File: config.mk
export PLATFORM = ihp-sg13g2
export DESIGN_NAME = zip_stream_arbiter
export DESIGN_NICKNAME = d
export VERILOG_FILES = /design/src/rtl/zip_stream_arbiter.sv
export SDC_FILE = /design/constraint.sdc
export NUM_CORES = 1
export LEC_CHECK = 0
export ABC_AREA = 1
export BUFFER_PORTS_ARGS = -buffer_cell sg13g2_buf_2
export CAP_MARGIN = 20
export CORE_MARGIN = 20
export CORE_UTILIZATION = 40
export CTS_BUF_LIST = sg13g2_buf_8
export CTS_CLUSTER_DIAMETER = 150
export CTS_CLUSTER_SIZE = 5
export DETAILED_ROUTE_END_ITERATION = 7
export PLACE_DENSITY = 0.73
export SYNTH_ARGS = -nofsm -noshare
export SYNTH_HDL_FRONTEND = slang
export SYNTH_SLANG_ARGS = --single-unit
File: constraint.sdc
create_clock -name clk -period 1.7 [get_ports clk]
set_input_delay 0.255 -clock clk [delete_from_list [all_inputs] [get_ports clk]]
set_output_delay 0.255 -clock clk [all_outputs]
set_load 0.05 [all_outputs]
File: src/rtl/zip_stream_arbiter.sv
// Packet-granular round-robin arbiter feeding one IQ packer from NUM_CH AXI-Stream sources.
// Holds the grant for a whole packet, tags beats with the channel id and flags malformed packets.
module zip_stream_arbiter #(
  parameter int WIDTH         = 32,
  parameter int NUM_CH        = 4,
  parameter int GROUP         = 4,
  parameter int MAX_PKT_BEATS = 1024
) (
  input  logic                      clk,
  input  logic                      reset,
  input  logic [NUM_CH*WIDTH-1:0]   i_tdata,
  input  logic [NUM_CH-1:0]         i_tlast,
  input  logic [NUM_CH-1:0]         i_tvalid,
  output logic [NUM_CH-1:0]         i_tready,
  output logic [WIDTH-1:0]          o_tdata,
  output logic                      o_tlast,
  output logic                      o_tvalid,
  input  logic                      o_tready,
  output logic [$clog2(NUM_CH)-1:0] o_tuser,
  input  logic [NUM_CH-1:0]         cfg_enable,
  input  logic                      err_clear,
  output logic                      err_misalign,
  output logic                      err_overlen,
  output logic [15:0]               pkt_count
);

  localparam int GW = $clog2(NUM_CH);
  localparam int CW = $clog2(MAX_PKT_BEATS + 1);

  typedef enum logic {IDLE, BUSY} state_t;

  state_t            state;
  logic [GW-1:0]     grant;
  logic [GW-1:0]     rr_ptr;
  logic [GW-1:0]     next_grant;
  logic [GW-1:0]     idx;
  logic              any_req;
  logic [NUM_CH-1:0] req;
  logic [CW-1:0]     beat_cnt;
  logic [CW:0]       cnt_next;
  logic              hs;
  logic [WIDTH-1:0]  lane [NUM_CH];

  always_comb begin
    for (int c = 0; c < NUM_CH; c++) lane[c] = i_tdata[c*WIDTH +: WIDTH];
  end

  // Search starts one past the last served channel, wrapping at NUM_CH.
  always_comb begin
    // NOTE: every combinational output gets a default first so no path can infer a latch.
    req        = i_tvalid & cfg_enable;
    any_req    = 1'b0;
    next_grant = '0;
    idx        = rr_ptr;
    for (int k = 0; k < NUM_CH; k++) begin
      idx = (idx == GW'(NUM_CH - 1)) ? '0 : idx + 1'b1;
      if (!any_req && req[idx]) begin
        any_req    = 1'b1;
        next_grant = idx;
      end
    end
  end

  // Zero-latency pass-through of the granted channel; everything idles to zero otherwise.
  always_comb begin
    o_tdata  = '0;
    o_tlast  = 1'b0;
    o_tvalid = 1'b0;
    o_tuser  = '0;
    i_tready = '0;
    if (state == BUSY) begin
      o_tdata         = lane[grant];
      o_tlast         = i_tlast[grant];
      o_tvalid        = i_tvalid[grant];
      o_tuser         = grant;
      i_tready[grant] = o_tready;
    end
  end

  assign hs       = o_tvalid & o_tready;
  assign cnt_next = {1'b0, beat_cnt} + 1'b1;

  // NOTE: sequential state uses non-blocking assignments so every register samples pre-edge values.
  always_ff @(posedge clk) begin
    if (reset) begin
      state        <= IDLE;
      grant        <= '0;
      rr_ptr       <= GW'(NUM_CH - 1);
      beat_cnt     <= '0;
      pkt_count    <= '0;
      err_misalign <= 1'b0;
      err_overlen  <= 1'b0;
    end else begin
      // Later set assignments override the clear, so a set in the same cycle wins.
      if (err_clear) begin
        err_misalign <= 1'b0;
        err_overlen  <= 1'b0;
      end
      case (state)
        IDLE: begin
          if (any_req) begin
            grant <= next_grant;
            state <= BUSY;
          end
        end
        BUSY: begin
          if (hs) begin
            if (o_tlast) begin
              beat_cnt  <= '0;
              pkt_count <= pkt_count + 1'b1;
              rr_ptr    <= grant;
              state     <= IDLE;
              if ((int'(cnt_next) % GROUP) != 0) err_misalign <= 1'b1;
            end else begin
              if (cnt_next == (CW+1)'(MAX_PKT_BEATS)) err_overlen <= 1'b1;
              if (beat_cnt != CW'(MAX_PKT_BEATS)) beat_cnt <= beat_cnt + 1'b1;
            end
          end
        end
        default: state <= IDLE;
      endcase
    end
  end

endmodule

======== Word-level counts from Yosys, hierarchy flattened ========
Cells that the tools add are included.
word-level totals
  bits in read-only memories .............. 0
  output and inout bits ................... 58
  bits in latches ......................... 0
  memories ................................ 0
  register bits ........................... 34
  logic and storage cells ................. 94
  bits in writable memories ............... 0
  bits of input ports ..................... 144
cells by class
  eq/ne operators ......................... 6
  reduce and logical (&&, ||, !) cells .... 12
  multiply operators ...................... 0
  add/subtract/negate cells ............... 7
  div/mod/pow operators ................... 0
  shifts and indexed selects .............. 0
  mux-type cells .......................... 50
  magnitude comparators ................... 7
  bitwise logic cells ..................... 5
operator list
  cell                                                                    number
  32-bit 2-to-1 mux                                                       3
  32-bit binary-select mux with 2-bit select                              1
  32-bit nonzero test                                                     1
  1-bit 2-to-1 mux                                                        26
  11-bit 2-to-1 mux                                                       2
  2-bit 2-to-1 mux                                                        9
  16-bit by 1-bit adder with 16-bit output (second input constant)        1
  2-bit by 3-bit < comparator with 1-bit output (second input constant)   5
  11-bit by 1-bit adder with 12-bit output (second input constant)        1
  1-bit binary-select mux with 2-bit select                               6
  12-bit by 11-bit == test with 1-bit output (second input constant)      1
  11-bit by 1-bit adder with 11-bit output (second input constant)        1
  11-bit != test (second input constant)                                  1
  2-bit by 1-bit adder with 2-bit output (second input constant)          4
  4-bit bitwise AND                                                       2
  2-bit == test (second input constant)                                   4
  3-bit AND reduction                                                     2
  1-bit logical AND                                                       4
  4-bit 2-to-1 mux                                                        1
  3-bit >= comparator (second input constant)                             1
  1-bit logical NOT                                                       3
  2-bit NOT with 3-bit output                                             1
  1-bit demux with 2-bit select                                           1
  2-bit by 1-bit >= comparator with 1-bit output (second input constant)  1
  5 further kinds                                                         5

======== Depth between registers and ports, before layout ========
Gate-level depths: netlist (run 1).
  depth after elaboration ................. 16
  mapped depth ............................ 13
  depth with buffers taken out ............ 12

======== Least setup slack after synthesis (run 1) ========
OpenSTA, ideal clock, no wires.
  path kind ............................... register to register
  start point ............................. register pkt_count[1]
  end point ............................... register pkt_count[13]
  buffers on the path ..................... 0
  required time ........................... 1.578 ns
  setup time .............................. 0.122 ns
  stages on the path, launching flop included .. 12
  path slack .............................. 0.250 ns
  data arrival time ....................... 1.328 ns
  cell sequence ........................... dfrbpq_1 -> nand3_1 -> nor2_1 -> nand4_1 -> nor2_1 -> nand2_1 -> nor3_2 -> and2_1 -> nand2_1 -> nor2b_1 -> nor2_1 -> nor2_1
on the way
  longest elaborated chain between the ends .. 1
RTL lines
  element                                   RTL line  text
  start: declaration                        24        output logic [15:0] pkt_count
  start signal: assignment                  110       pkt_count <= pkt_count + 1'b1;
  16-bit by 1-bit adder with 16-bit output  110
Every way passes these cells.
A chain may end at the register's enable or synchronous reset.

======== Worst setup path in the final report (run 1) ========
  start point ............................. register grant[0]
  end point ............................... output o_tdata[19]
on the way
  longest elaborated chain between the ends .. 5
RTL lines
  element                                               RTL line  text
  start: declaration                                    33        logic [GW-1:0] grant;
  start signal: assignment                              102       grant <= next_grant;
  2-bit NOT with 3-bit output (implied by the code)     72        o_tdata = lane[grant];
  32-bit binary-select mux with 2-bit select            72
  32-bit 2-to-1 mux (implied by the code) (2 in a row)  72
  32-bit 2-to-1 mux                                     71        if (state == BUSY) begin
  end: declaration                                      15        output logic [WIDTH-1:0] o_tdata,
Every way passes these cells. The select of a mux whose other input is x is not followed.

==> results.sh, run 1 <==
export IMPL_status="finished, final reports clean"
export IMPL_cts_tree="done"
export IMPL_synth_area_mm2=0.004629
export IMPL_wl_metal3_um=8586
export IMPL_p_per_area_mw_per_mm2=357.4
export IMPL_die_w_um=147.6
export IMPL_firstDrtPassIters=4
export IMPL_clkTransAtPathRegs_ns=0.03
export IMPL_syn_inst=368
export IMPL_cts_buffer_depth=2
export IMPL_layout_common_cells="207 x buf_2, 67 x a22oi_1, 56 x a21oi_1, 41 x inv_1, 34 x tiehi"
export IMPL_critPathMaxStageDelay_ns=0.23
export IMPL_slew_headroom=0.9152
export IMPL_grt_max_degree=9
export IMPL_ant_nets=0
export IMPL_power_w=0.002545
export IMPL_root_buffer="buf_8"
export IMPL_drc=0
export IMPL_wl_um=17250
export IMPL_finClkSkew_ns=0.002400
export IMPL_grt_use_total=0.1029
export IMPL_start_util=0.4237
export IMPL_crit_slowest_cell="dfrbpq_1"
export IMPL_yosysSeqAreaShare=0.3601
export IMPL_rows=27
export IMPL_crit_fanout=8
export IMPL_fin_crit_ns=1.584
export IMPL_setup_viol=0
export IMPL_hold_viol_final=0
export IMPL_grt_pass1_vias=3478
export IMPL_nets=776
export IMPL_io_buffer_count=201
export IMPL_yosys_warnings=1
export IMPL_setup_tns_ns=0
export IMPL_worstSetupStartpointType="flip-flop"
export IMPL_taps=0
export IMPL_die_area_mm2=0.02178
export IMPL_synth_seq_cells=34
export IMPL_pin_count=202
export IMPL_wl_metal2_um=7949
export IMPL_worstSetupPathType="reg2out"
export IMPL_max_freq_mhz=631.5
export IMPL_critPathMostFrequentCell="buf_4"
export IMPL_gr_total_overflow=0
export IMPL_drive_above_1_share=0.3758
export IMPL_num_vias=3642
export IMPL_fp_coreArea_mm2=0.01092
export IMPL_cp_end_kind="primary output"
export IMPL_cts_max_level=3
export IMPL_crit_buf_inv=4
export IMPL_highest_layer="Metal5"
export IMPL_vdd_drop_max_uv=6468
export IMPL_rsz0062_at_grt="no"
export IMPL_grt_pass1_wl_um=24870
export IMPL_wl_metal4_um=692
export IMPL_drtIter0Drc=289
export IMPL_ys_types=28
export IMPL_leakagePower_nw=274.0
export IMPL_insertion_delay_ns=0.17
export IMPL_cp_arrival_ns=1.33
export IMPL_dp_worst_setup_slack_ns=0.09357
export IMPL_crit_required_ns=1.44
export IMPL_gp_congestion=0.6754
export IMPL_path_cells="nor2_2 > buf_2 > buf_1 > buf_4 > a22oi_1 > a21oi_1 > buf_4"
export IMPL_dp_hpwl_um=15190
export IMPL_wire_per_inst_um=27.13
export IMPL_cts_buffers=9
export IMPL_drv_fanout=0
export IMPL_viasPerCell=5.726
export IMPL_die_y_um=147.6
export IMPL_drv_slew=0
export IMPL_drv_cap=0
export IMPL_syn_avg_cell_area_um2=12.58
export IMPL_hold_class="in2reg"
export IMPL_cts_sinks=34
export IMPL_final_common_cell="buf_2"
export IMPL_post_route_period_util=0.9315
export IMPL_fin_ws_ns=0.1165
export IMPL_cts_hold_buffers_added=0
export IMPL_antenna_found_initial=0
export IMPL_cpLargestDelayFamily="buffers and inverters"
export IMPL_worstMarginPinSlew_ns=0.2127
export IMPL_diodes=0
export IMPL_syn_to_final_growth_pct=53.86
## kinds of logic after synthesis
group,count (synthesis),synth area share
buffers and inverters,58,0.07923
AOI/OAI and AO/OA,137,0.2952
and+or+nand+nor,137,0.2608
other,1,0.001569
xor gates and xnor gates,1,0.003138
DFF,34,0.3601
## metal layers
| layer | global-route usage | vias to the layer above |
|---|---|---|
| Metal1 | - | 1851 |
| Metal2 | 0.2434 | 1660 |
| Metal3 | 0.1757 | 127 |
| Metal4 | 0 | 4 |
| Metal5 | 0 | - |
## layout make-up
type                       count  area [um2]
sequential                    34        1667
tie                           34       246.8
timing repair buffer         241        2154
inverter                      37       205.0
clock buffer                   9       212.3
multi-input combinational    275        2604
clock inverter                 6       32.66
fill                         609        3803
## flip-flops by register name, indices dropped and copies added (netlist names)
signal / cells
beat_cnt: 11
err_misalign: 1
rr_ptr: 2
pkt_count: 16
grant: 2
state: 1
err_overlen: 1
## worst paths after layout
check	startpoint	to	slack, ns	depth (start not counted)
hold / removal	reset	pkt_count[11]$_SDFFE_PP0P_	0.25	2
setup / recovery	grant[0]$_SDFFE_PP0P_	o_tdata[19]	0.12	7
hold reg to reg	err_overlen$_SDFF_PP0_	err_overlen$_SDFF_PP0_	0.31	2
setup reg to reg	grant[0]$_SDFFE_PP0P_	pkt_count[13]$_SDFFE_PP0P_	0.18	13
## repair_timing
action,4_1_cts,5_1_grt
pin swaps,0,1
gates resized for setup,3,13
setup buffers,0,5
endpoints found under the hold margin,0,0
setup endpoints to repair,12,39
## cells in the mapped netlist
cell type,count,area [um2]
nor2b_2,3,38.10
nand3b_1,2,25.40
nor2_2,3,32.66
nor3_2,2,32.66
nor4_2,1,21.77
nor2b_1,8,72.58
o21ai_1,13,117.9
buf_2,2,18.14
buf_4,1,14.52
nand4_1,7,76.20
inv_1,36,196.0
and3_1,3,38.10
nor4_1,1,10.89
a21oi_1,56,508.0
nand3_1,10,90.72
xnor2_1,1,14.52
nor2_1,31,225.0
a22oi_1,67,726.9
nand2_1,34,246.8
buf_1,18,130.6
and2_1,3,27.22
tiehi,1,7.258
a21o_1,1,12.70
nand2b_1,2,18.14
nor3_1,24,217.7
nand2_2,3,32.66
inv_2,1,7.258
dfrbpq_1,34,1666
## report_power, final
part           internal (W)  total (W)  switching (W)
sequential          0.00110    0.00111      0.0000147
clock              0.000398   0.000624       0.000226
combinational      0.000282   0.000806       0.000524
total               0.00178    0.00255       0.000765
## stage by stage
stage	hold slack [ns]	cells	utilization	cell area, um2
after floorplan	0.2720	401	-	4868
after detailed placement	0.2983	616	0.6212	6786
after global placement	0.2893	616	0.6212	6786
final	0.2510	636	0.6519	7122
after CTS	0.2427	631	0.6441	7036
after global routing	0.2479	636	0.6519	7122
Note: power is estimated with default switching activity, not from simulation.
==> inputs of run 2 (changes only) <==
--- a/config.mk
+++ b/config.mk
@@ -7,14 +7,13 @@
 export LEC_CHECK = 0
 export ABC_AREA = 1
 export BUFFER_PORTS_ARGS = -buffer_cell sg13g2_buf_2
-export CAP_MARGIN = 20
 export CORE_MARGIN = 20
 export CORE_UTILIZATION = 40
 export CTS_BUF_LIST = sg13g2_buf_8
 export CTS_CLUSTER_DIAMETER = 150
 export CTS_CLUSTER_SIZE = 5
 export DETAILED_ROUTE_END_ITERATION = 7
-export PLACE_DENSITY = 0.73
+export PLACE_DENSITY = 0.76
 export SYNTH_ARGS = -nofsm -noshare
 export SYNTH_HDL_FRONTEND = slang
 export SYNTH_SLANG_ARGS = --single-unit
==> results.sh, run 2 (same netlist as run 1, synthesis figures left out) <==
export IMPL_gr_total_overflow=0
export IMPL_layout_common_cells="208 x buf_2, 67 x a22oi_1, 56 x a21oi_1, 39 x inv_1, 34 x tiehi"
export IMPL_drive_above_1_share=0.3831
export IMPL_drc=0
export IMPL_cellInternalPower_w=0.001772
export IMPL_power_w=0.002547
export IMPL_cp_arrival_ns=1.35
export IMPL_firstDrtPassIters=5
export IMPL_critPathMaxStageDelay_ns=0.23
export IMPL_crit_required_ns=1.44
export IMPL_rows=27
export IMPL_drv_cap=0
export IMPL_final_common_cell="buf_2"
export IMPL_cp_end_kind="primary output"
export IMPL_rsz0062_at_grt="no"
export IMPL_ant_nets=0
export IMPL_start_util=0.4237
export IMPL_nets=769
export IMPL_leakagePower_nw=280.4
export IMPL_gp_congestion=0.6678
export IMPL_viasPerCell=5.847
export IMPL_p_switching_w=0.0007746
export IMPL_regMostFlops="pkt_count"
export IMPL_antenna_found_initial=0
export IMPL_cts_buffers=9
export IMPL_pwr_share_seq=0.439
export IMPL_grt_max_degree=9
export IMPL_setup_viol=0
export IMPL_clkTransAtPathRegs_ns=0.03
export IMPL_grt_pass1_vias=3484
export IMPL_grt_pass1_wl_um=24650
export IMPL_setup_tns_ns=0
export IMPL_syn_to_final_growth_pct=52.76
export IMPL_die_w_um=147.6
export IMPL_finClkSkew_ns=0.002888
export IMPL_cts_sinks=34
export IMPL_worstMarginPinSlew_ns=0.2383
export IMPL_fin_crit_ns=1.600
export IMPL_crit_fanout=8
export IMPL_drv_fanout=0
export IMPL_hold_class="in2reg"
export IMPL_worstSetupPathType="reg2out"
export IMPL_root_buffer="buf_8"
export IMPL_wl_um=17360
export IMPL_post_route_period_util=0.9412
export IMPL_status="finished, final reports clean"
export IMPL_cts_max_level=3
export IMPL_drtIter0Drc=258
export IMPL_r2r_slack_ns=0.16
export IMPL_wire_per_inst_um=27.61
export IMPL_path_cells="nor2_2 > buf_1 > buf_1 > buf_2 > a22oi_1 > a21oi_1 > buf_2"
export IMPL_dp_hpwl_um=15140
export IMPL_die_area_mm2=0.02178
export IMPL_pin_count=202
export IMPL_max_freq_mhz=625.0
export IMPL_hold_viol_final=0
export IMPL_taps=0
export IMPL_num_vias=3678
export IMPL_die_y_um=147.6
export IMPL_vdd_drop_max_uv=3337
export IMPL_diodes=0
export IMPL_drv_slew=0
export IMPL_slew_headroom=0.9050
export IMPL_crit_slowest_cell="dfrbpq_1"
export IMPL_worstSetupStartpointType="flip-flop"
export IMPL_grt_use_total=0.1021
export IMPL_swShare=0.3041
export IMPL_largest_register_ffs=16
export IMPL_reg_largest_list="pkt_count x16, beat_cnt x11"
export IMPL_cts_buffer_depth=2
export IMPL_cts_tree="done"
export IMPL_p_clk_frac=0.248
export IMPL_p_per_area_mw_per_mm2=360.2
export IMPL_io_buffer_count=201
export IMPL_insertion_delay_ns=0.17
export IMPL_fp_coreArea_mm2=0.01092
export IMPL_power_share_combinational=0.312
[run 2: what timing repair did]
item,in CTS,in global routing
pin swaps,0,1
cloned,0,0
setup buffers,0,4
hold buffers,0,0
resized for setup,1,14
endpoints found under the setup margin,1,33
[run 2: stage by stage]
stage | std cells | hold slack, ns | utilization | area [um2] | setup WS [ns]
after floorplan | 401 | 0.2720 | - | 4868 | 0.2500
after global placement | 610 | 0.2857 | 0.6187 | 6759 | 0.1892
after detailed placement | 610 | 0.2893 | 0.6187 | 6759 | 0.1221
after CTS | 625 | 0.2520 | 0.6413 | 7005 | 0.01734
after global routing | 629 | 0.2533 | 0.6472 | 7071 | 0.01464
final | 629 | 0.2573 | 0.6472 | 7071 | 0.09999
[run 2: final cells by class]
class	count	area (um2)
multi-input cells	275	2611
inverters	37	208.7
repair buffers	234	2092
flip-flops and latches	34	1667
tie cells	34	246.8
fillers	600	3854
clock inverters	6	32.66
clock buffers	9	212.3
[run 2: power groups by stage]
stage          Clock (W)  Sequential (W)  Combinational (W)
2_1_floorplan          0         0.00112           0.000481
3_3_place_gp           0         0.00112           0.000762
3_5_place_dp           0         0.00113           0.000773
4_1_cts         0.000645         0.00112           0.000775
5_1_grt         0.000676         0.00112           0.000848
6_report        0.000632         0.00112           0.000796
[run 2: worst max-delay path, delay by kind of cell, from the launching register on]
family	cells	cell delay, ns
buf+inv	4	0.64
flops	1	0.23
compound gates	2	0.19
simple gates	1	0.12
[run 2: routing by layer]
layer / wire length [um] / vias to the layer above / track usage
Metal5: 46 / - / 0
Metal4: 819 / 4 / 0.005328
Metal3: 8807 / 161 / 0.1743
Metal2: 7691 / 1680 / 0.2366
Metal1: - / 1833 / -
[run 2: path summary, 6_finish.rpt]
path,startpoint,to,cells after the start
min reg2reg,beat_cnt[6]$_SDFFE_PP0P_,beat_cnt[6]$_SDFFE_PP0P_,2
max reg2reg,grant[0]$_SDFFE_PP0P_,pkt_count[15]$_SDFFE_PP0P_,10
max,grant[0]$_SDFFE_PP0P_,o_tdata[0],7
min,reset,state$_SDFF_PP0_,2
==> inputs of run 3 (changes only) <==
--- a/config.mk
+++ b/config.mk
@@ -7,13 +7,15 @@
 export LEC_CHECK = 0
 export ABC_AREA = 1
 export BUFFER_PORTS_ARGS = -buffer_cell sg13g2_buf_2
+export CELL_PAD_IN_SITES_DETAIL_PLACEMENT = 0
+export CELL_PAD_IN_SITES_GLOBAL_PLACEMENT = 1
 export CORE_MARGIN = 20
-export CORE_UTILIZATION = 40
+export CORE_UTILIZATION = 31
 export CTS_BUF_LIST = sg13g2_buf_8
 export CTS_CLUSTER_DIAMETER = 150
 export CTS_CLUSTER_SIZE = 5
 export DETAILED_ROUTE_END_ITERATION = 7
-export PLACE_DENSITY = 0.76
+export PLACE_DENSITY_LB_ADDON = 0.1
 export SYNTH_ARGS = -nofsm -noshare
 export SYNTH_HDL_FRONTEND = slang
 export SYNTH_SLANG_ARGS = --single-unit
==> results.sh, run 3 (same netlist as run 1, synthesis figures left out) <==
export IMPL_crit_fanout=8
export IMPL_vdd_drop_max_uv=9797
export IMPL_drive_above_1_share=0.3728
export IMPL_worstSetupStartpointType="flip-flop"
export IMPL_grt_use_total=0.08122
export IMPL_cts_buffers=9
export IMPL_cp_arrival_ns=1.34
export IMPL_cts_max_level=3
export IMPL_p_per_area_mw_per_mm2=358.5
export IMPL_grt_pass1_vias=3616
export IMPL_io_buffer_count=201
export IMPL_reg2regPathDepth=10
export IMPL_regMostFlops="pkt_count"
export IMPL_die_area_mm2=0.02631
export IMPL_worstSetupPathType="reg2out"
export IMPL_gp_congestion=0.6500
export IMPL_crit_path_start="grant[1]$_SDFFE_PP0P_"
export IMPL_start_util=0.3240
export IMPL_grt_max_degree=9
export IMPL_firstDrtPassIters=4
export IMPL_clkTransAtPathRegs_ns=0.03
export IMPL_nets=773
export IMPL_post_dp_cell_area_mm2=0.006757
export IMPL_antenna_found_initial=0
export IMPL_reg_largest_list="pkt_count x16, beat_cnt x11"
export IMPL_drv_slew=0
export IMPL_syn_to_final_growth_pct=52.76
export IMPL_fin_crit_ns=1.596
export IMPL_fp_coreArea_mm2=0.01429
export IMPL_insertion_delay_ns=0.17
export IMPL_drv_fanout=0
export IMPL_fin_area_mm2=0.007071
export IMPL_wl_um=16450
export IMPL_status="finished, final reports clean"
export IMPL_taps=0
export IMPL_slew_headroom=0.9134
export IMPL_reg2reg_to="beat_cnt[8]$_SDFFE_PP0P_"
export IMPL_pin_count=202
export IMPL_grt_pass1_wl_um=24120
export IMPL_die_y_um=162.2
export IMPL_cpLargestDelayFamily="buffers and inverters"
export IMPL_final_common_cell="buf_2"
export IMPL_ant_nets=0
export IMPL_regArea_mm2=0.001667
export IMPL_largest_register_ffs=16
export IMPL_viasPerCell=5.422
export IMPL_hold_class="in2reg"
export IMPL_crit_required_ns=1.44
export IMPL_root_buffer="buf_8"
export IMPL_cts_buffer_depth=2
export IMPL_cp_depth=7
export IMPL_rsz0062_at_grt="no"
export IMPL_critPathMaxStageDelay_ns=0.24
export IMPL_wire_per_inst_um=25.99
export IMPL_setup_viol=0
export IMPL_worstMarginPinSlew_ns=0.2171
export IMPL_drtIter0Drc=113
export IMPL_cts_sinks=34
export IMPL_path_cells="inv_2 > nand2_1 > inv_1 > buf_1 > a22oi_1 > a21oi_1 > buf_2"
export IMPL_drc=0
export IMPL_post_route_period_util=0.9391
export IMPL_power_w=0.002535
export IMPL_layout_common_cells="208 x buf_2, 67 x a22oi_1, 56 x a21oi_1, 40 x inv_1, 34 x tiehi"
export IMPL_num_vias=3432
export IMPL_fin_ws_ns=0.1036
export IMPL_leakagePower_nw=487.9
export IMPL_cp_end_kind="primary output"
export IMPL_finClkSkew_ns=0.001845
export IMPL_dp_hpwl_um=14380
export IMPL_crit_path_end="o_tdata[11]"
export IMPL_hold_viol_final=0
export IMPL_die_w_um=162.2
export IMPL_drv_cap=0
export IMPL_setup_tns_ns=0
export IMPL_hold_slack_ns=0.2533
export IMPL_multi_input_area_mm2=0.002600
export IMPL_r2r_slack_ns=0.15
export IMPL_gr_total_overflow=0
export IMPL_r2r_start="grant[1]$_SDFFE_PP0P_"
export IMPL_cts_tree="done"
export IMPL_max_freq_mhz=626.4
export IMPL_crit_slowest_cell="dfrbpq_1"
export IMPL_dp_worst_setup_slack_ns=0.07851
export IMPL_fill_cells=882
export IMPL_rows=31
export IMPL_crit_buf_inv=4
export IMPL_diodes=0
==> run 3: changes by cell type in the layout (fill, tap and decap cells not counted) <==
cell / change
nor2_2: -1
buf_1: +5
buf_8: -1
nand2_1: +2
nor2_1: +1
nand2_2: -2
inv_1: +1
inv_2: -1
==> run 3: through the flow <==
step,utilization,cells
finish,0.4949,633
global route,0.4949,633
floorplan,-,401
CTS,0.4914,629
global placement,0.4729,612
detailed placement,0.4729,612
==> run 3: layer usage <==
metal	wire, um	GRT usage
Metal4	147	0
Metal3	8687	0.1481
Metal5	0	0
Metal2	7618	0.1798
==> run 3: repair_timing <==
| action | CTS | global route |
|---|---|---|
| pin swaps | 1 | 1 |
| setup buffers | 2 | 4 |
| hold buffers | 0 | 0 |
| endpoints found under the setup margin | 8 | 23 |
| gates resized for setup | 1 | 9 |
==> run 3: report_power, final <==
group | internal [W] | switching [W]
Sequential | 0.00110 | 0.0000184
Combinational | 0.000275 | 0.000517
Clock | 0.000398 | 0.000226
==> run 3: worst min path at each step <==
stage	depth (start not counted)	to	startpoint
3_3_place_gp	2	beat_cnt[4]$_SDFFE_PP0P_	beat_cnt[4]$_SDFFE_PP0P_
5_1_grt	2	pkt_count[3]$_SDFFE_PP0P_	reset
2_1_floorplan	2	beat_cnt[6]$_SDFFE_PP0P_	beat_cnt[6]$_SDFFE_PP0P_
3_5_place_dp	2	beat_cnt[5]$_SDFFE_PP0P_	beat_cnt[5]$_SDFFE_PP0P_
4_1_cts	2	pkt_count[3]$_SDFFE_PP0P_	reset
6_report	2	pkt_count[3]$_SDFFE_PP0P_	reset
==> run 3: final cells by class <==
type	instances	area share
sequential	34	0.2358
clock inverter	6	0.004619
timing repair buffer	238	0.2977
tie	34	0.03490
inverter	37	0.02925
multi-input combinational	275	0.3677
clock buffer	9	0.03002
